File: src/rtl/frog_pkg.sv
`default_nettype none
// ============================================================================
// Module      : frog_pkg
// Description : Shared sizes, counter type and FSM states for frog/log
//               collision detection.
// Revision    : 1.0 - initial release
// ============================================================================
package frog_pkg;

    localparam int NUM_OF_LOGS = 2;
    localparam int CNT_W       = 16;
    localparam int LOG_IDX_W   = (NUM_OF_LOGS > 1) ? $clog2(NUM_OF_LOGS) : 1;

    typedef logic [CNT_W-1:0] cnt_t;

    typedef enum logic [1:0] {
        WAIT_SOF = 2'd0,
        SCAN     = 2'd1,
        EVAL     = 2'd2,
        REPORT   = 2'd3
    } state_t;

endpackage
`default_nettype wire

File: src/rtl/sat_counter.sv
`default_nettype none
// ============================================================================
// Module      : sat_counter
// Description : Saturating up-counter with synchronous clear (clear wins).
// Revision    : 1.0 - initial release
// ============================================================================
module sat_counter #(
    parameter int WIDTH = 16
) (
    input  logic             clk,
    input  logic             rst,
    input  logic             i_clr,
    input  logic             i_inc,
    output logic [WIDTH-1:0] o_count
);

    logic [WIDTH-1:0] r_count;

    always_ff @(posedge clk) begin
        if (rst || i_clr) begin
            r_count <= '0;
        end else if (i_inc && (r_count != {WIDTH{1'b1}})) begin
            r_count <= r_count + WIDTH'(1);
        end
    end

    assign o_count = r_count;

endmodule
`default_nettype wire

File: src/rtl/frog_log_collision.sv
`default_nettype none
// ============================================================================
// Module      : frog_log_collision
// Description : Per-frame frog/log/water overlap counting; reports log riding
//               and a debounced drown pulse after each frame boundary.
// Revision    : 1.0 - initial release
// ============================================================================
module frog_log_collision
    import frog_pkg::*;
#(
    parameter int LOG_THRESH   = 16,
    parameter int WATER_THRESH = 32,
    parameter int DROWN_FRAMES = 3
) (
    input  logic                   CLK,
    input  logic                   RESET,
    input  logic                   startOfFrame,
    input  logic                   frog_draw_req,
    input  logic [NUM_OF_LOGS-1:0] log_draw_req,
    input  logic                   water_draw_req,
    output logic                   on_log,
    output logic [LOG_IDX_W-1:0]   log_index,
    output logic                   frog_drowned,
    output logic                   result_valid
);

    localparam int                 c_wet_w        = $clog2(DROWN_FRAMES + 1);
    localparam cnt_t               c_log_thresh   = cnt_t'(LOG_THRESH);
    localparam cnt_t               c_water_thresh = cnt_t'(WATER_THRESH);
    localparam logic [c_wet_w-1:0] c_drown        = c_wet_w'(DROWN_FRAMES);
    localparam logic [c_wet_w-1:0] c_drown_m1     = c_wet_w'(DROWN_FRAMES - 1);

    state_t                 r_state;
    logic [NUM_OF_LOGS-1:0] r_hit;
    logic [NUM_OF_LOGS-1:0] r_snap_hit;
    cnt_t                   r_snap_frog;
    cnt_t                   r_snap_log;
    cnt_t                   r_snap_water;
    logic [c_wet_w-1:0]     r_wet_cnt;

    cnt_t                   w_frog_pix;
    cnt_t                   w_log_pix;
    cnt_t                   w_water_pix;
    logic                   w_sof_take;
    logic                   w_scan;
    logic                   w_frog_log;
    logic                   w_frog_water;
    logic                   w_ride;
    logic                   w_wet;
    logic [LOG_IDX_W-1:0]   w_idx;

    // A frame boundary is only honoured while waiting or scanning.
    assign w_sof_take   = startOfFrame && ((r_state == WAIT_SOF) || (r_state == SCAN));
    assign w_scan       = (r_state == SCAN) && !startOfFrame;
    assign w_frog_log   = w_scan && frog_draw_req && (|log_draw_req);
    assign w_frog_water = w_scan && frog_draw_req && !(|log_draw_req) && water_draw_req;

    sat_counter #(.WIDTH(CNT_W)) u_frog_cnt (
        .clk(CLK), .rst(RESET), .i_clr(w_sof_take),
        .i_inc(w_scan && frog_draw_req), .o_count(w_frog_pix)
    );

    sat_counter #(.WIDTH(CNT_W)) u_log_cnt (
        .clk(CLK), .rst(RESET), .i_clr(w_sof_take),
        .i_inc(w_frog_log), .o_count(w_log_pix)
    );

    sat_counter #(.WIDTH(CNT_W)) u_water_cnt (
        .clk(CLK), .rst(RESET), .i_clr(w_sof_take),
        .i_inc(w_frog_water), .o_count(w_water_pix)
    );

    always_comb begin
        w_ride = (r_snap_frog != '0) && (r_snap_log >= c_log_thresh);
        w_wet  = (r_snap_frog != '0) && !w_ride && (r_snap_water >= c_water_thresh);
        w_idx  = '0;
        // Scan downwards so the lowest-index hit is the one that sticks.
        for (int i = NUM_OF_LOGS - 1; i >= 0; i--) begin
            if (r_snap_hit[i]) begin
                w_idx = LOG_IDX_W'(i);
            end
        end
    end

    always_ff @(posedge CLK) begin
        if (RESET) begin
            r_state      <= WAIT_SOF;
            r_hit        <= '0;
            r_snap_hit   <= '0;
            r_snap_frog  <= '0;
            r_snap_log   <= '0;
            r_snap_water <= '0;
            r_wet_cnt    <= '0;
            on_log       <= 1'b0;
            log_index    <= '0;
            frog_drowned <= 1'b0;
            result_valid <= 1'b0;
        end else begin
            result_valid <= 1'b0;
            frog_drowned <= 1'b0;
            case (r_state)
                WAIT_SOF: begin
                    if (startOfFrame) begin
                        r_hit   <= '0;
                        r_state <= SCAN;
                    end
                end
                SCAN: begin
                    if (startOfFrame) begin
                        r_snap_frog  <= w_frog_pix;
                        r_snap_log   <= w_log_pix;
                        r_snap_water <= w_water_pix;
                        r_snap_hit   <= r_hit;
                        r_hit        <= '0;
                        r_state      <= EVAL;
                    end else if (w_frog_log) begin
                        r_hit <= r_hit | log_draw_req;
                    end
                end
                EVAL: begin
                    result_valid <= 1'b1;
                    on_log       <= w_ride;
                    log_index    <= w_ride ? w_idx : '0;
                    if (w_wet) begin
                        if (r_wet_cnt != c_drown) begin
                            r_wet_cnt <= r_wet_cnt + c_wet_w'(1);
                        end
                        frog_drowned <= (r_wet_cnt == c_drown_m1);
                    end else begin
                        r_wet_cnt <= '0;
                    end
                    r_state <= REPORT;
                end
                REPORT: begin
                    r_state <= SCAN;
                end
                default: begin
                    r_state <= WAIT_SOF;
                end
            endcase
        end
    end

endmodule
`default_nettype wire
File: config.mk
export PLATFORM = ihp-sg13g2
export DESIGN_NAME = frog_log_collision
export DESIGN_NICKNAME = d
export VERILOG_FILES = /design/src/rtl/frog_pkg.sv /design/src/rtl/sat_counter.sv /design/src/rtl/frog_log_collision.sv
export SDC_FILE = /design/constraint.sdc
export NUM_CORES = 1
export LEC_CHECK = 0
export BUFFER_PORTS_ARGS = -buffer_cell sg13g2_buf_2
export CAP_MARGIN = 10
export CORE_MARGIN = 30
export CORE_UTILIZATION = 40
export DETAILED_ROUTE_END_ITERATION = 12
export PLACE_DENSITY_LB_ADDON = 0.15
export SYNTH_ARGS = -nofsm -noshare
export SYNTH_HDL_FRONTEND = slang
export SYNTH_SLANG_ARGS = --single-unit
File: constraint.sdc
create_clock -name CLK -period 1.5 [get_ports CLK]
set_input_delay 0.225 -clock CLK [delete_from_list [all_inputs] [get_ports CLK]]
set_output_delay 0.225 -clock CLK [all_outputs]
set_load 0.005 [all_outputs]
-- Word level (Yosys, flattened, before mapping)
Index checks and enable logic that the tools add are counted.
Widths: inputs -> output; s select.
- multiplexer cells: 13
- div/mod/pow operators: 0
- $add $sub $neg: 4
- $mul: 0
- equality and inequality tests: 12
- bitwise logic cells: 3
- $lt $le $gt $ge: 2
- shift-type cells: 0
- reductions and logical operators: 26
- operators with widths (operator ; number):
    $add 16x1->16 const B ; 3
    $ne 16x16->1 const B ; 3
    $ge 16x5->1 const B ; 1
    $ge 16x6->1 const B ; 1
    $reduce_bool 16->1 ; 1
    $mux 2 ; 7
    $logic_and 1x1->1 ; 12
    $pmux 2 s4 ; 1
    $eq 2x2->1 const B ; 3
    $ne 2x2->1 const B ; 3
    $reduce_and 2->1 ; 3
    $mux 1 ; 4
    $pmux 2 s2 ; 1
    $logic_not 1->1 ; 3
    $ne 3x2->1 const B ; 1
    $reduce_and 3->1 ; 1
    $reduce_or 3->1 ; 1
    $add 2x1->2 const B ; 1
    $eq 2x1->1 const B ; 1
    $logic_not 2->1 ; 1
    $logic_or 1x1->1 ; 2
    $ne 2x1->1 const B ; 1
    $not 1->1 ; 2
    $or 2x2->2 ; 1
    other kinds (2) ; 2
- bits in read-only memories: 0
- output and inout port bits: 4
- latch bits: 0
- memories kept: 0
- RAM bits: 0
- input bits: 7
- flip-flop bits (word level): 108

-- Logic depth before layout (Yosys ltp)
Gate-level depths: netlist of the first run.
- depth in word-level cells: 7
- gate-level depth with buffers: 7

-- Cells and area by module
A second synthesis of the first run with hierarchy kept.
- cell total of the unflattened synthesis: 534
- area, all modules: 9400.4 µm²
- modules (own cells, without submodules) (module ; instances ; cells an instance ; area each (µm²) ; sequential area each (µm²)):
    sat_counter ; 3 ; 98 ; 1602.1 ; 783.8
    frog_log_collision ; 1 ; 240 ; 4594.1 ; 2498.4

-- Worst setup path before layout of the first run
Ideal clock, no wire load.
- path kind: flip-flop to flip-flop
- from: register r_state[0]
- to: register u_water_cnt.r_count[8] (netlist: u_water_cnt.o_count[8])
- stages on the path, launching flop included: 7
- data arrival time: 1.008 ns
- library setup time: 0.124 ns
- data required time: 1.376 ns
- path slack: 0.368 ns
- path buffers: 1
- path through: dfrbpq_1 > nor2b_2 > nand4_1 > buf_4 > nor4_1 > xnor2_1 > nor2_1
- longest elaborated chain between the ends: 6
- ends and longest elaborated chain (what ; RTL line ; source):
    from (decl) ; frog_log_collision.sv:33 ; state_t r_state;
    from (signal assigned) ; frog_log_collision.sv:87 ; r_state <= WAIT_SOF;
    from (signal assigned) ; frog_log_collision.sv:105 ; r_state <= SCAN;
    from (signal assigned) ; frog_log_collision.sv:115 ; r_state <= EVAL;
    $eq 2x1->1 ; frog_log_collision.sv:53, frog_log_collision.sv:54 ;
    $logic_and 1x1->1 ; frog_log_collision.sv:54 ; assign w_scan = (r_state == SCAN) && !startOfFrame;
    $logic_and 1x1->1 (3 in a row) ; frog_log_collision.sv:56 ; assign w_frog_water = w_scan && frog_draw_req && !(|log_draw_req) && water_draw_req;
    $logic_and 1x1->1 ; sat_counter.sv:22 ; end else if (i_inc && (r_count != {WIDTH{1'b1}})) begin
    to (signal assigned) ; sat_counter.sv:23 ; r_count <= r_count + WIDTH'(1);
    to (decl) ; sat_counter.sv:17 ; logic [WIDTH-1:0] r_count;
Parallel ways exist; a longest one is shown, timed or not.
A chain may end at the register's enable or synchronous reset.

-- Final worst setup path of the first run
- from: register r_state[0]
- to: register u_water_cnt.r_count[2] (netlist: u_water_cnt.o_count[2])
The elaborated chain is that of the path after synthesis.

==> metrics.txt, run 1 <==
# TYPE chip_impl_metric gauge
chip_impl_metric{name="critPathArrivalTime",unit="ps"} 1520
chip_impl_metric{name="crit_fanout",unit=""} 8
chip_impl_metric{name="wl_metal2",unit="um"} 7650
chip_impl_info{name="setup.worst_path.start",value="r_state[0]$_SDFFE_PP0P_"} 1
chip_impl_metric{name="detailedRoute.firstIterationViolations",unit=""} 151
chip_impl_metric{name="tritoncts.num_buffers",unit=""} 17
chip_impl_info{name="status",value="complete, but fails checks"} 1
chip_impl_metric{name="placement.setup.worst_slack",unit="ps"} 147
chip_impl_metric{name="cts_sinks",unit=""} 99
chip_impl_metric{name="post_synth_instance_area",unit="um^2"} 8840
chip_impl_metric{name="dpl.hpwl",unit="um"} 10700
chip_impl_metric{name="cap_violations",unit=""} 0
chip_impl_info{name="worst_setup_path_start_kind",value="flop"} 1
chip_impl_metric{name="netlist.area_leader.share",unit="%"} 54.9
chip_impl_metric{name="setup-tns-final",unit="ps"} 0
chip_impl_metric{name="vdd_ir_drop_max",unit="mV"} 11.0
chip_impl_metric{name="clkSlewWorstSetupHoldPaths",unit="ps"} 30
chip_impl_metric{name="vias",unit=""} 3696
chip_impl_info{name="grt_setup_unrepaired",value="no"} 1
chip_impl_metric{name="die-width",unit="um"} 209
chip_impl_info{name="cts.root.buffer_cell",value="sg13g2_buf_8"} 1
chip_impl_metric{name="nets",unit=""} 672
chip_impl_metric{name="critical_path_required",unit="ps"} 1670
chip_impl_metric{name="synth_seq_area_share",unit="%"} 54.9
chip_impl_metric{name="detail_route.wirelength",unit="um"} 13800
chip_impl_metric{name="routed-wl-metal4",unit="um"} 76
chip_impl_info{name="clock_tree_from_tritoncts",value="done"} 1
chip_impl_metric{name="track_usage",unit="%"} 4.51
chip_impl_metric{name="num_antenna_cells",unit=""} 0
chip_impl_metric{name="ctsResizeCount",unit=""} 0
chip_impl_metric{name="global_route.overflow_total",unit=""} 0
chip_impl_info{name="hold_start",value="RESET"} 1
chip_impl_metric{name="fmax",unit="GHz"} 0.745
chip_impl_metric{name="route.metal3.wl",unit="um"} 6020
chip_impl_info{name="cp_slowest_cell",value="sg13g2_dfrbpq_1"} 1
chip_impl_metric{name="grt_max_degree",unit=""} 17
chip_impl_info{name="failing_checks",value="max-fanout violations"} 1
chip_impl_metric{name="max-clock-path-buffers",unit=""} 2
chip_impl_metric{name="clock_latency_late_sink",unit="ps"} 300
chip_impl_info{name="criticalPathCategory",value="reg -> reg"} 1
chip_impl_metric{name="dieHeight",unit="um"} 209
chip_impl_metric{name="finalCriticalPeriod",unit="ps"} 1340
chip_impl_metric{name="routed_via_density",unit=""} 5.47
chip_impl_metric{name="pwr_density_cell",unit="nW/um^2"} 588
chip_impl_info{name="postSynth.topFlopCell",value="sg13g2_dfrbpq_1"} 1
chip_impl_metric{name="grt_pass1_wl",unit="um"} 22600
chip_impl_info{name="cp-end-kind",value="flop"} 1
chip_impl_metric{name="detailedRoute.firstPassIterationCount",unit=""} 4
chip_impl_metric{name="synthesis.yosys.warnings",unit=""} 1
chip_impl_metric{name="routabilityCongestion",unit=""} 0.476
chip_impl_metric{name="slew_viol_final",unit=""} 0
chip_impl_info{name="worst_r2r_startpoint",value="r_state[0]$_SDFFE_PP0P_"} 1
chip_impl_metric{name="post_dr_wirelength_cell",unit="um"} 20.3
chip_impl_metric{name="nWellTaps",unit=""} 0
chip_impl_metric{name="cts.repair_timing.setup_buffer_count",unit=""} 0
chip_impl_info{name="min_path_type",value="in -> reg"} 1
chip_impl_metric{name="clock_skews",unit="ps"} 3.86
chip_impl_metric{name="worst_pin_slew",unit="ps"} 345
chip_impl_metric{name="slew_headroom",unit="%"} 86.2
chip_impl_metric{name="share_of_the_clock_period_used_by_the_worst_path",unit="%"} 89.5
chip_impl_metric{name="syn_inst",unit=""} 532
chip_impl_metric{name="power.static_leakage",unit="nW"} 747
chip_impl_metric{name="grt_pass1_vias",unit=""} 3811
chip_impl_metric{name="ant_nets",unit=""} 0
chip_impl_info{name="yosys.area.top_type",value="sg13g2_dfrbpq_1"} 1
chip_impl_metric{name="cts_htree_levels",unit=""} 4
chip_impl_metric{name="cpPeakStageDelay",unit="ps"} 220
chip_impl_metric{name="core_area",unit="um^2"} 21900
chip_impl_metric{name="drive_above_1_share",unit="%"} 7.84
chip_impl_metric{name="drv_fanout",unit=""} 1
chip_impl_metric{name="post-route-drc-count",unit=""} 0
chip_impl_metric{name="die_outline_area",unit="um^2"} 43500
chip_impl_metric{name="rows",unit=""} 39
chip_impl_metric{name="top_level_ports",unit=""} 11
chip_impl_metric{name="initial_core_utilization",unit="%"} 40.4
chip_impl_metric{name="synth-seq-cells",unit=""} 99
chip_impl_metric{name="postCtsHoldBufs",unit=""} 0
chip_impl_metric{name="finalWorstSetupSlack",unit="ps"} 157
chip_impl_info{name="netlist_top_cells_area",value="sg13g2_dfrbpq_1 (55%), sg13g2_nand2_1 (8.4%), sg13g2_a21oi_1 (7.0%), sg13g2_xnor2_1 (3.8%), sg13g2_nor2_1 (3.4%)"} 1
chip_impl_metric{name="flow.area_growth_from_synthesis",unit="%"} 19.0
chip_impl_info{name="critical_path.most_common_cell",value="sg13g2_buf_1"} 1
chip_impl_metric{name="synth_cell_type_count",unit=""} 32
chip_impl_metric{name="final-setup-viol-count",unit=""} 0
chip_impl_metric{name="grt_antenna_before_repair",unit=""} 0
chip_impl_info{name="cp_cell_sequence",value="nor2b_2 -> nand4_1 -> buf_1 -> buf_1 -> or2_1 -> or3_1 -> a21oi_1"} 1
chip_impl_metric{name="syn_area_per_cell",unit="um^2"} 16.6
chip_impl_metric{name="port-buffer-count",unit=""} 10
chip_impl_metric{name="report.final.hold_viol_count",unit=""} 0
[flip-flops by register name, summed over array words and instances, names as in the netlist]
register	cells
u_frog_cnt.o_count	16
u_water_cnt.o_count	16
u_log_cnt.o_count	16
on_log	1
log_index	1
result_valid	1
r_wet_cnt	2
r_snap_log	12
frog_drowned	1
r_snap_frog	16
r_snap_hit	2
r_state	2
r_hit	2
r_snap_water	11
[worst max-delay path, delay by kind of cell (launching register included)]
family	cells	cell delay, ps
AO/OA/AOI/OAI	1	70
buffers and inverters	2	300
flip-flops	1	220
AND/OR/NAND/NOR	4	620
[power by group]
group / internal (mW) / switching [mW] / total, mW
Combinational: 0.0524 / 0.120 / 0.173
Sequential: 3.59 / 0.00717 / 3.59
Clock: 1.62 / 0.802 / 2.43
Total: 5.26 / 0.929 / 6.19
[layout make-up]
type / instances / area, um^2
fillers: 1312 / 11300
multi-input cells: 381 / 3580
repair buffers: 51 / 464
clock buffers: 17 / 749
clock inverters: 13 / 70.8
flip-flops and latches: 99 / 4850
inverters: 16 / 87.1
tie cells: 99 / 719
[final timing paths]
path / to / slack [ps] / cells past startpoint
worst min-delay path: r_snap_log[6]$_SDFFE_PP0P_ / 120 / 2
worst max register to register: u_water_cnt.o_count[2]$_SDFFE_PP0P_ / 160 / 7
worst min register to register: frog_drowned$_SDFF_PP0_ / 300 / 2
worst max-delay path: u_water_cnt.o_count[2]$_SDFFE_PP0P_ / 160 / 7
[per-stage QoR]
| stage | util [%] | hold WS (ps) | total power [mW] | instances | area (um^2) |
|---|---|---|---|---|---|
| after floorplan | - | 262 | 3.73 | 630 | 9550 |
| after global placement | 44.4 | 287 | 3.80 | 646 | 9700 |
| after detailed placement | 44.4 | 289 | 3.80 | 646 | 9700 |
| after CTS | 48.1 | 111 | 6.26 | 676 | 10500 |
| after global routing | 48.1 | 113 | 6.37 | 676 | 10500 |
| final | 48.1 | 124 | 6.19 | 676 | 10500 |
[cells in the mapped netlist (all sizes together) (2+ instances only)]
cell type  instances
nand2            103
dfrbpq            99
a21oi             71
nor2              43
buf               35
nor4              27
nand3             23
xnor2             23
nor3              19
inv               16
o21ai             13
nand4             12
and2              10
and4               7
nor2b              7
and3               6
or2                6
mux2               4
a21o               2
nand2b             2
nand3b             2
[layer usage]
| metal | global-route usage [%] | vias to the layer above | share of wire [%] |
|---|---|---|---|
| Metal1 | - | 2068 | - |
| Metal2 | 11.3 | 1606 | 56 |
| Metal3 | 7.18 | 22 | 44 |
| Metal4 | 0 | 0 | 0.55 |
| Metal5 | 0 | - | 0 |
[cells by family after synthesis]
family | after synthesis | share of synthesized area [%]
buffers and inverters | 51 | 4.54
AND/OR/NAND/NOR | 268 | 26.8
AO/OA/AOI/OAI | 86 | 9.09
XOR/XNOR | 23 | 3.78
other | 1 | 0.0821
flip-flops | 99 | 54.9
multiplexers | 4 | 0.821
[cells in the final DEF, fill, tap and decap left out, drive strengths merged]
| cell | instances |
|---|---|
| nand2 | 103 |
| dfrbpq | 99 |
| tiehi | 99 |
| a21oi | 71 |
| buf | 68 |
| nor2 | 43 |
| inv | 29 |
| nor4 | 27 |
| nand3 | 23 |
| xnor2 | 23 |
| nor3 | 19 |
| o21ai | 13 |
| nand4 | 12 |
| and2 | 10 |
| and4 | 7 |
| nor2b | 7 |
| or2 | 6 |
| and3 | 6 |
| mux2 | 4 |
| nand3b | 2 |
| nand2b | 2 |
| a21o | 2 |
| or3 | 1 |
No activity file was read; power rests on OpenSTA's default activity.
==> run 2: changes to the inputs <==
--- a/config.mk
+++ b/config.mk
@@ -5,6 +5,7 @@
 export SDC_FILE = /design/constraint.sdc
 export NUM_CORES = 1
 export LEC_CHECK = 0
+export ABC_AREA = 1
 export BUFFER_PORTS_ARGS = -buffer_cell sg13g2_buf_2
 export CAP_MARGIN = 10
 export CORE_MARGIN = 30
==> run 2 against run 1 <==
  * The run ends with max-fanout violations, negative setup slack unresolved
  * Count of clock-buffer cells in the layout is 2 higher
  * Worst hold slack worse by 27 ps
  * Worst setup slack worse by 180 ps
  * Synthesized area increased by 2.1%
  * Clock power is essentially flat
  * Sequential power is 4% higher
  * Global-route usage about the same
  * Total power is 4.2% higher
  * First-iteration DRC count is 14% higher
  * Sequential cell count stayed put
  * Sequential share of layout area decreased by 3.8 points
  * Non-clock buffer count increased by 59
  * Critical endpoint is now u_frog_cnt.o_count[1]$_SDFFE_PP0P_
  * Largest cell class unchanged
==> metrics.txt, run 2 <==
# TYPE chip_impl_metric gauge
chip_impl_info{name="status",value="complete, but fails checks"} 1
chip_impl_info{name="failing_checks",value="max-fanout violations, negative setup slack"} 1
chip_impl_metric{name="vdd_ir_drop_max",unit="mV"} 13.5
chip_impl_metric{name="die-width",unit="um"} 210
chip_impl_metric{name="route.metal3.wl",unit="um"} 6680
chip_impl_metric{name="flow.area_growth_from_synthesis",unit="%"} 27.4
chip_impl_metric{name="core_area",unit="um^2"} 22100
chip_impl_metric{name="cts_sinks",unit=""} 99
chip_impl_metric{name="synth-seq-cells",unit=""} 99
chip_impl_metric{name="nWellTaps",unit=""} 0
chip_impl_metric{name="dpl.hpwl",unit="um"} 11000
chip_impl_metric{name="finalCriticalPeriod",unit="ps"} 1520
chip_impl_metric{name="cts_htree_levels",unit=""} 4
chip_impl_metric{name="syn_area_per_cell",unit="um^2"} 15.7
chip_impl_metric{name="post_dr_wirelength_cell",unit="um"} 19.0
chip_impl_metric{name="detailedRoute.firstPassIterationCount",unit=""} 4
chip_impl_metric{name="detail_route.wirelength",unit="um"} 14900
chip_impl_metric{name="routed-wl-metal4",unit="um"} 305
chip_impl_metric{name="synth_seq_area_share",unit="%"} 53.8
chip_impl_metric{name="grt_pass1_vias",unit=""} 4171
chip_impl_metric{name="ant_nets",unit=""} 0
chip_impl_metric{name="worst_pin_slew",unit="ps"} 266
chip_impl_info{name="worst_setup_path_start_kind",value="flop"} 1
chip_impl_metric{name="power.share.sequential",unit="%"} 57.6
chip_impl_metric{name="clock_skews",unit="ps"} 9.22
chip_impl_metric{name="wl_metal2",unit="um"} 7870
chip_impl_metric{name="post-route-drc-count",unit=""} 0
chip_impl_metric{name="switching_power",unit="mW"} 1.02
chip_impl_metric{name="postCtsHoldBufs",unit=""} 0
chip_impl_metric{name="finalWorstSetupSlack",unit="ps"} -20.1
chip_impl_metric{name="design_power_total",unit="mW"} 6.45
chip_impl_metric{name="crit_fanout",unit=""} 6
chip_impl_metric{name="rows",unit=""} 39
chip_impl_metric{name="share_of_the_clock_period_used_by_the_worst_path",unit="%"} 101
chip_impl_metric{name="clkPwrFrac",unit="%"} 37.9
chip_impl_info{name="clock_tree_from_tritoncts",value="done"} 1
chip_impl_metric{name="die_outline_area",unit="um^2"} 44200
chip_impl_metric{name="slew_viol_final",unit=""} 0
chip_impl_info{name="yosysMostFrequentCell",value="sg13g2_dfrbpq_1"} 1
chip_impl_info{name="postSynth.topFlopCell",value="sg13g2_dfrbpq_1"} 1
chip_impl_metric{name="comb_power_share",unit="%"} 4.5
chip_impl_info{name="cp_cell_sequence",value="nand2_2 -> nor3_2 -> nand4_1 -> nor3_2 -> nand3_1 -> nor3_2 -> nand3_1 -> buf_2 -> nand2_2 -> nand2_2 -> a21oi_2"} 1
chip_impl_metric{name="p_sw_share",unit="%"} 15.8
chip_impl_metric{name="critical_path_required",unit="ps"} 1680
chip_impl_metric{name="placement.setup.worst_slack",unit="ps"} -92.1
chip_impl_info{name="min_path_type",value="in -> reg"} 1
chip_impl_info{name="ys_top_cells_by_count",value="sg13g2_dfrbpq_1 (99), sg13g2_a21oi_1 (79), sg13g2_nand2_1 (77), sg13g2_inv_1 (66), sg13g2_o21ai_1 (45)"} 1
chip_impl_info{name="cp_slowest_cell",value="sg13g2_dfrbpq_1"} 1
chip_impl_info{name="layout_commonest_cell",value="sg13g2_tiehi"} 1
chip_impl_info{name="cp-end-kind",value="flop"} 1
chip_impl_metric{name="detailedRoute.firstIterationViolations",unit=""} 172
chip_impl_info{name="yosys.area.top_type",value="sg13g2_dfrbpq_1"} 1
chip_impl_metric{name="top_level_ports",unit=""} 11
chip_impl_metric{name="syn_inst",unit=""} 574
chip_impl_metric{name="global_route.overflow_total",unit=""} 0
chip_impl_info{name="commonest_cells_after_routing_fill_and_taps_aside",value="sg13g2_tiehi (99), sg13g2_dfrbpq_1 (91), sg13g2_buf_1 (77)"} 1
chip_impl_metric{name="grt_antenna_before_repair",unit=""} 0
chip_impl_metric{name="grt_max_degree",unit=""} 17
chip_impl_metric{name="port-buffer-count",unit=""} 10
chip_impl_metric{name="clock_latency_late_sink",unit="ps"} 300
chip_impl_metric{name="max-clock-path-buffers",unit=""} 2
chip_impl_metric{name="slew_headroom",unit="%"} 89.4
chip_impl_metric{name="num_antenna_cells",unit=""} 0
chip_impl_metric{name="nets",unit=""} 777
chip_impl_metric{name="cellInternalPower",unit="mW"} 5.43
chip_impl_metric{name="netlist.area_leader.share",unit="%"} 53.8
chip_impl_metric{name="power.static_leakage",unit="nW"} 713
chip_impl_metric{name="vias",unit=""} 4124
chip_impl_info{name="criticalPathCategory",value="reg -> reg"} 1
chip_impl_metric{name="dieHeight",unit="um"} 210
chip_impl_metric{name="post_synth_instance_area",unit="um^2"} 9020
chip_impl_metric{name="report.final.hold_viol_count",unit=""} 0
chip_impl_metric{name="tritoncts.num_buffers",unit=""} 17
chip_impl_metric{name="fmax",unit="GHz"} 0.658
chip_impl_metric{name="drive_above_1_share",unit="%"} 16.9
chip_impl_metric{name="pwr_density_cell",unit="nW/um^2"} 561
chip_impl_metric{name="routabilityCongestion",unit=""} 0.482
chip_impl_metric{name="nFillCells",unit=""} 1288
chip_impl_metric{name="grt_pass1_wl",unit="um"} 23800
chip_impl_metric{name="cap_violations",unit=""} 0
chip_impl_metric{name="clkSlewWorstSetupHoldPaths",unit="ps"} 30
chip_impl_info{name="netlist_top_cells_area",value="sg13g2_dfrbpq_1 (54%), sg13g2_a21oi_1 (7.9%), sg13g2_nand2_1 (6.2%), sg13g2_o21ai_1 (4.5%), sg13g2_nand3_1 (4.1%)"} 1
chip_impl_info{name="cts.root.buffer_cell",value="sg13g2_buf_8"} 1
chip_impl_metric{name="track_usage",unit="%"} 4.54
chip_impl_metric{name="drv_fanout",unit=""} 1
chip_impl_metric{name="final-setup-viol-count",unit=""} 2
chip_impl_metric{name="routed_via_density",unit=""} 5.27
chip_impl_metric{name="synthesis.yosys.warnings",unit=""} 1
chip_impl_metric{name="synth_cell_type_count",unit=""} 27
chip_impl_metric{name="cpPeakStageDelay",unit="ps"} 190
chip_impl_metric{name="initial_core_utilization",unit="%"} 40.9
chip_impl_info{name="grt_setup_unrepaired",value="yes"} 1
chip_impl_metric{name="critPathArrivalTime",unit="ps"} 1700
==> run 2: per-layer routing <==
metal	up-vias	share of wire [%]	GRT usage, %
Metal5	-	0	0
Metal4	0	2.1	0.118
Metal3	66	45	7.60
Metal2	1778	53	10.8
Metal1	2280	-	-
==> run 2: timing repair <==
item | CTS | global route
gates resized for setup | 14 | 37
cloned | 0 | 0
pin swaps | 2 | 20
setup buffers | 4 | 22
endpoints found under the setup margin | 31 | 47
==> run 2: area by class of cell <==
type | count | area [um^2] | area share, %
Clock buffer | 19 | 764 | 6.64
Clock inverter | 13 | 70.8 | 0.615
Inverter | 67 | 377 | 3.28
Multi-Input combinational cell | 376 | 3670 | 32.0
Sequential cell | 99 | 4860 | 42.3
Tie cell | 99 | 719 | 6.25
Timing Repair Buffer | 110 | 1030 | 8.95
==> run 2: path summary, 6_finish.rpt <==
check,slack [ps],cells past startpoint,startpoint,endpoint
setup / recovery,-20,11,u_frog_cnt.o_count[0]$_SDFFE_PP0P_,u_frog_cnt.o_count[1]$_SDFFE_PP0P_
hold / removal,100,2,RESET,on_log$_SDFFE_PP0P_
setup reg to reg,-20,11,u_frog_cnt.o_count[0]$_SDFFE_PP0P_,u_frog_cnt.o_count[1]$_SDFFE_PP0P_
hold reg to reg,280,2,u_water_cnt.o_count[7]$_SDFFE_PP0P_,u_water_cnt.o_count[7]$_SDFFE_PP0P_
==> run 2: power groups by stage <==
stage	logic [mW]	registers, mW	clock network, mW
global placement	0.273	3.75	0
global route	0.330	3.72	2.62
finish	0.289	3.72	2.44
floorplan	0.194	3.74	0
CTS	0.283	3.72	2.51
detailed placement	0.277	3.75	0
==> run 2: worst max-delay path, delay by kind of cell, from the launching register on <==
| family | cells | cell delay (ps) |
|---|---|---|
| AOI/OAI and AO/OA | 1 | 70 |
| buffers and inverters | 1 | 160 |
| and+or+nand+nor | 9 | 970 |
| DFF | 1 | 190 |
==> run 2: stage by stage <==
stage	cells	TNS, ps	area (um^2)	hold WS (ps)	util [%]
finish	783	-33.2	11500	96.8	52.1
global route	783	-3750	11500	80.3	52.1
CTS	762	-90.1	11200	78.0	50.6
detailed placement	726	-1020	10200	277	46.4
global placement	726	-776	10200	268	46.4
floorplan	672	-828	9790	253	-
==> run 2: cell families (layout without fill, tap and decap cells) <==
kind of cell	after synthesis	after routing	share of synthesized area [%]
compound gates	136	136	14.4
other cells	1	99	0.0804
xor+xnor	22	22	3.54
simple gates	218	218	21.1
buf+inv	98	209	7.14
flops	99	99	53.8
==> run 3: changes to the inputs <==
--- a/config.mk
+++ b/config.mk
@@ -12,6 +12,7 @@
 export CORE_UTILIZATION = 40
 export DETAILED_ROUTE_END_ITERATION = 12
 export PLACE_DENSITY_LB_ADDON = 0.15
+export REMOVE_ABC_BUFFERS = 1
 export SYNTH_ARGS = -nofsm -noshare
 export SYNTH_HDL_FRONTEND = slang
 export SYNTH_SLANG_ARGS = --single-unit
==> run 3 against run 2 <==
  * The run still ends with max-fanout violations, negative setup slack unresolved
  * Wire length up 3.2%
  * Non-clock buffer count up 8
  * Global-route usage up 0.054 points
  * Sequential cell count unchanged
  * Sequential share of layout area down 0.45 points
  * Register-to-register slack about the same
  * Cell count up 0.77%
  * Die area unchanged
  * Final area up 0.96%
  * Count of clock-buffer cells in the layout down 2
  * Largest power group unchanged
==> metrics.txt, run 3 (synthesized netlist as in run 2, its figures left out) <==
# TYPE chip_impl_metric gauge
chip_impl_metric{name="critical_path_required",unit="ps"} 1680
chip_impl_metric{name="detailedRoute.firstIterationViolations",unit=""} 185
chip_impl_metric{name="gr-usage-metal2",unit="%"} 11.8
chip_impl_metric{name="initial_core_utilization",unit="%"} 40.9
chip_impl_metric{name="share_of_the_clock_period_used_by_the_worst_path",unit="%"} 101
chip_impl_metric{name="vdd_ir_drop_max",unit="mV"} 12.5
chip_impl_info{name="worst_setup_path_start_kind",value="flop"} 1
chip_impl_info{name="min_path_type",value="in -> reg"} 1
chip_impl_info{name="cts.root.buffer_cell",value="sg13g2_buf_8"} 1
chip_impl_metric{name="crit_fanout",unit=""} 5
chip_impl_metric{name="report.final.hold_viol_count",unit=""} 0
chip_impl_metric{name="finalCriticalPeriod",unit="ps"} 1520
chip_impl_metric{name="clock_latency_late_sink",unit="ps"} 300
chip_impl_metric{name="grt_pass1_wl",unit="um"} 24200
chip_impl_metric{name="global_route.overflow_total",unit=""} 0
chip_impl_metric{name="placed_cells_incl_taps",unit=""} 734
chip_impl_metric{name="tritoncts.num_buffers",unit=""} 17
chip_impl_metric{name="nWellTaps",unit=""} 0
chip_impl_metric{name="layout.area.seq",unit="um^2"} 4860
chip_impl_info{name="worst_r2r_startpoint",value="u_frog_cnt.o_count[0]$_SDFFE_PP0P_"} 1
chip_impl_metric{name="worst_pin_slew",unit="ps"} 311
chip_impl_metric{name="clock_skews",unit="ps"} 4.08
chip_impl_metric{name="nFillCells",unit=""} 1242
chip_impl_metric{name="drive_above_1_share",unit="%"} 18.3
chip_impl_metric{name="finalWorstSetupSlack",unit="ps"} -16.8
chip_impl_metric{name="finished_layout_cells",unit=""} 789
chip_impl_metric{name="clkSlewWorstSetupHoldPaths",unit="ps"} 30
chip_impl_info{name="global_route.peak_usage_layer",value="Metal2"} 1
chip_impl_metric{name="port-buffer-count",unit=""} 10
chip_impl_metric{name="register_to_register_setup_slack",unit="ps"} -20
chip_impl_metric{name="fmax",unit="GHz"} 0.659
chip_impl_metric{name="core_area",unit="um^2"} 22100
chip_impl_metric{name="timing.reg2reg.worst_path_depth",unit=""} 12
chip_impl_info{name="commonest_cells_after_routing_fill_and_taps_aside",value="sg13g2_tiehi (99), sg13g2_dfrbpq_1 (94), sg13g2_inv_1 (76), sg13g2_buf_1 (76), sg13g2_a21oi_1 (63)"} 1
chip_impl_metric{name="fin_worst_hold_slack",unit="ps"} 104
chip_impl_metric{name="finalCoreUtilization",unit="%"} 52.6
chip_impl_metric{name="cts_sinks",unit=""} 99
chip_impl_metric{name="final_area",unit="um^2"} 11600
chip_impl_metric{name="grt_pass1_vias",unit=""} 4142
chip_impl_info{name="cp_cell_sequence",value="nand2_2 -> nor3_2 -> nand4_1 -> nor3_2 -> nand3_1 -> nor3_2 -> nand3_1 -> buf_4 -> buf_4 -> nand3_1 -> nand2_1 -> nor2b_1"} 1
chip_impl_info{name="r2r-end",value="u_frog_cnt.o_count[7]$_SDFFE_PP0P_"} 1
chip_impl_metric{name="routed_via_density",unit=""} 5.22
chip_impl_metric{name="drv_fanout",unit=""} 1
chip_impl_metric{name="detail_route.wirelength",unit="um"} 15300
chip_impl_metric{name="placed_cell_area",unit="um^2"} 10300
chip_impl_info{name="hold_start",value="RESET"} 1
chip_impl_metric{name="nets",unit=""} 785
chip_impl_metric{name="grt_max_degree",unit=""} 17
chip_impl_metric{name="num_antenna_cells",unit=""} 0
chip_impl_metric{name="grt_antenna_before_repair",unit=""} 0
chip_impl_metric{name="slew_viol_final",unit=""} 0
chip_impl_metric{name="routabilityCongestion",unit=""} 0.469
chip_impl_metric{name="pwr_density_cell",unit="nW/um^2"} 554
chip_impl_metric{name="dieHeight",unit="um"} 210
chip_impl_info{name="status",value="complete, but fails checks"} 1
chip_impl_metric{name="max-clock-path-buffers",unit=""} 2
chip_impl_metric{name="track_usage",unit="%"} 4.59
chip_impl_info{name="grt_setup_unrepaired",value="yes"} 1
chip_impl_metric{name="groute.layer.metal4.usage",unit="%"} 0.127
chip_impl_metric{name="post_dr_wirelength_cell",unit="um"} 19.4
chip_impl_metric{name="ant_nets",unit=""} 0
chip_impl_info{name="hold-path-endpoint",value="r_state[1]$_SDFFE_PP0P_"} 1
chip_impl_metric{name="hold_depth",unit=""} 2
chip_impl_info{name="failing_checks",value="max-fanout violations, negative setup slack"} 1
chip_impl_metric{name="vias",unit=""} 4115
chip_impl_metric{name="dpl.hpwl",unit="um"} 11200
chip_impl_metric{name="die_outline_area",unit="um^2"} 44200
chip_impl_metric{name="rows",unit=""} 39
chip_impl_metric{name="flow.area_growth_from_synthesis",unit="%"} 28.7
chip_impl_metric{name="cap_violations",unit=""} 0
chip_impl_info{name="clock_tree_from_tritoncts",value="done"} 1
chip_impl_metric{name="slew_headroom",unit="%"} 87.6
chip_impl_metric{name="post-route-drc-count",unit=""} 0
chip_impl_info{name="criticalPathCategory",value="reg -> reg"} 1
chip_impl_metric{name="use_metal3",unit="%"} 6.96
chip_impl_metric{name="cpPeakStageDelay",unit="ps"} 190
chip_impl_metric{name="top_level_ports",unit=""} 11
chip_impl_metric{name="final-setup-viol-count",unit=""} 7
chip_impl_metric{name="power.static_leakage",unit="nW"} 715
chip_impl_metric{name="multiInputGateArea",unit="um^2"} 3710
chip_impl_info{name="layout_commonest_cell",value="sg13g2_tiehi"} 1
chip_impl_metric{name="design_power_total",unit="mW"} 6.44
chip_impl_info{name="cp_slowest_cell",value="sg13g2_dfrbpq_2"} 1
chip_impl_metric{name="critPathArrivalTime",unit="ps"} 1700
chip_impl_info{name="cp-end-kind",value="flop"} 1
chip_impl_metric{name="cts_htree_levels",unit=""} 4
chip_impl_metric{name="die-width",unit="um"} 210
chip_impl_metric{name="postCtsHoldBufs",unit=""} 0
chip_impl_metric{name="detailedRoute.firstPassIterationCount",unit=""} 4
-- run 3: repair_timing --
| item | CTS | global route |
|---|---|---|
| endpoints found under the setup margin | 3 | 44 |
| pin swaps | 3 | 24 |
| resized for setup | 2 | 66 |
| setup buffers | 14 | 14 |
-- run 3: critical path, delay by kind of cell, from the launching register on --
kind / cells / cell delay, ps
simple gates: 10 / 1010
buf+inv: 2 / 200
flops: 1 / 190
-- run 3: worst max-delay path by stage --
stage                                                   start  slack [ps]                             endpoint  cells after the start
final                      u_frog_cnt.o_count[0]$_SDFFE_PP0P_         -20   u_frog_cnt.o_count[7]$_SDFFE_PP0P_                     12
after global placement     u_frog_cnt.o_count[3]$_SDFFE_PP0P_        -0.6   u_frog_cnt.o_count[3]$_SDFFE_PP0P_                     12
after global routing      u_water_cnt.o_count[1]$_SDFFE_PP0P_        -160  u_water_cnt.o_count[6]$_SDFFE_PP0P_                     12
after floorplan             u_log_cnt.o_count[0]$_SDFFE_PP0P_        -380    u_log_cnt.o_count[6]$_SDFFE_PP0P_                     11
after CTS                  u_frog_cnt.o_count[1]$_SDFFE_PP0P_          -8   u_frog_cnt.o_count[9]$_SDFFE_PP0P_                     12
after detailed placement   u_frog_cnt.o_count[3]$_SDFFE_PP0P_         -20   u_frog_cnt.o_count[3]$_SDFFE_PP0P_                     12
-- run 3: power breakdown --
group          internal (mW)  total [mW]  switching, mW
registers               3.69        3.72         0.0295
logic                  0.103       0.288          0.186
clock network           1.62        2.43          0.806
total                   5.41        6.44           1.02
-- run 3: metal layers --
| layer | vias up | routed length (um) |
|---|---|---|
| Metal3 | 43 | 6120 |
| Metal5 | - | 0 |
| Metal1 | 2294 | - |
| Metal4 | 0 | 195 |
| Metal2 | 1778 | 9010 |
-- run 3: final cells by class --
class	count	share of cell area [%]
inverter	67	3.20
timing repair buffer	118	9.69
tie	99	6.19
multi-input combinational	376	32.0
sequential	99	41.9
clock inverter	13	0.610
clock buffer	17	6.46
-- run 3: per-stage QoR --
| stage | setup slack [ps] | setup TNS, ps |
|---|---|---|
| floorplan | -385 | -18400 |
| global placement | -0.644 | -0.644 |
| detailed placement | -23.2 | -39.0 |
| CTS | -8.49 | -19.3 |
| global route | -159 | -3620 |
| finish | -16.8 | -52.4 |
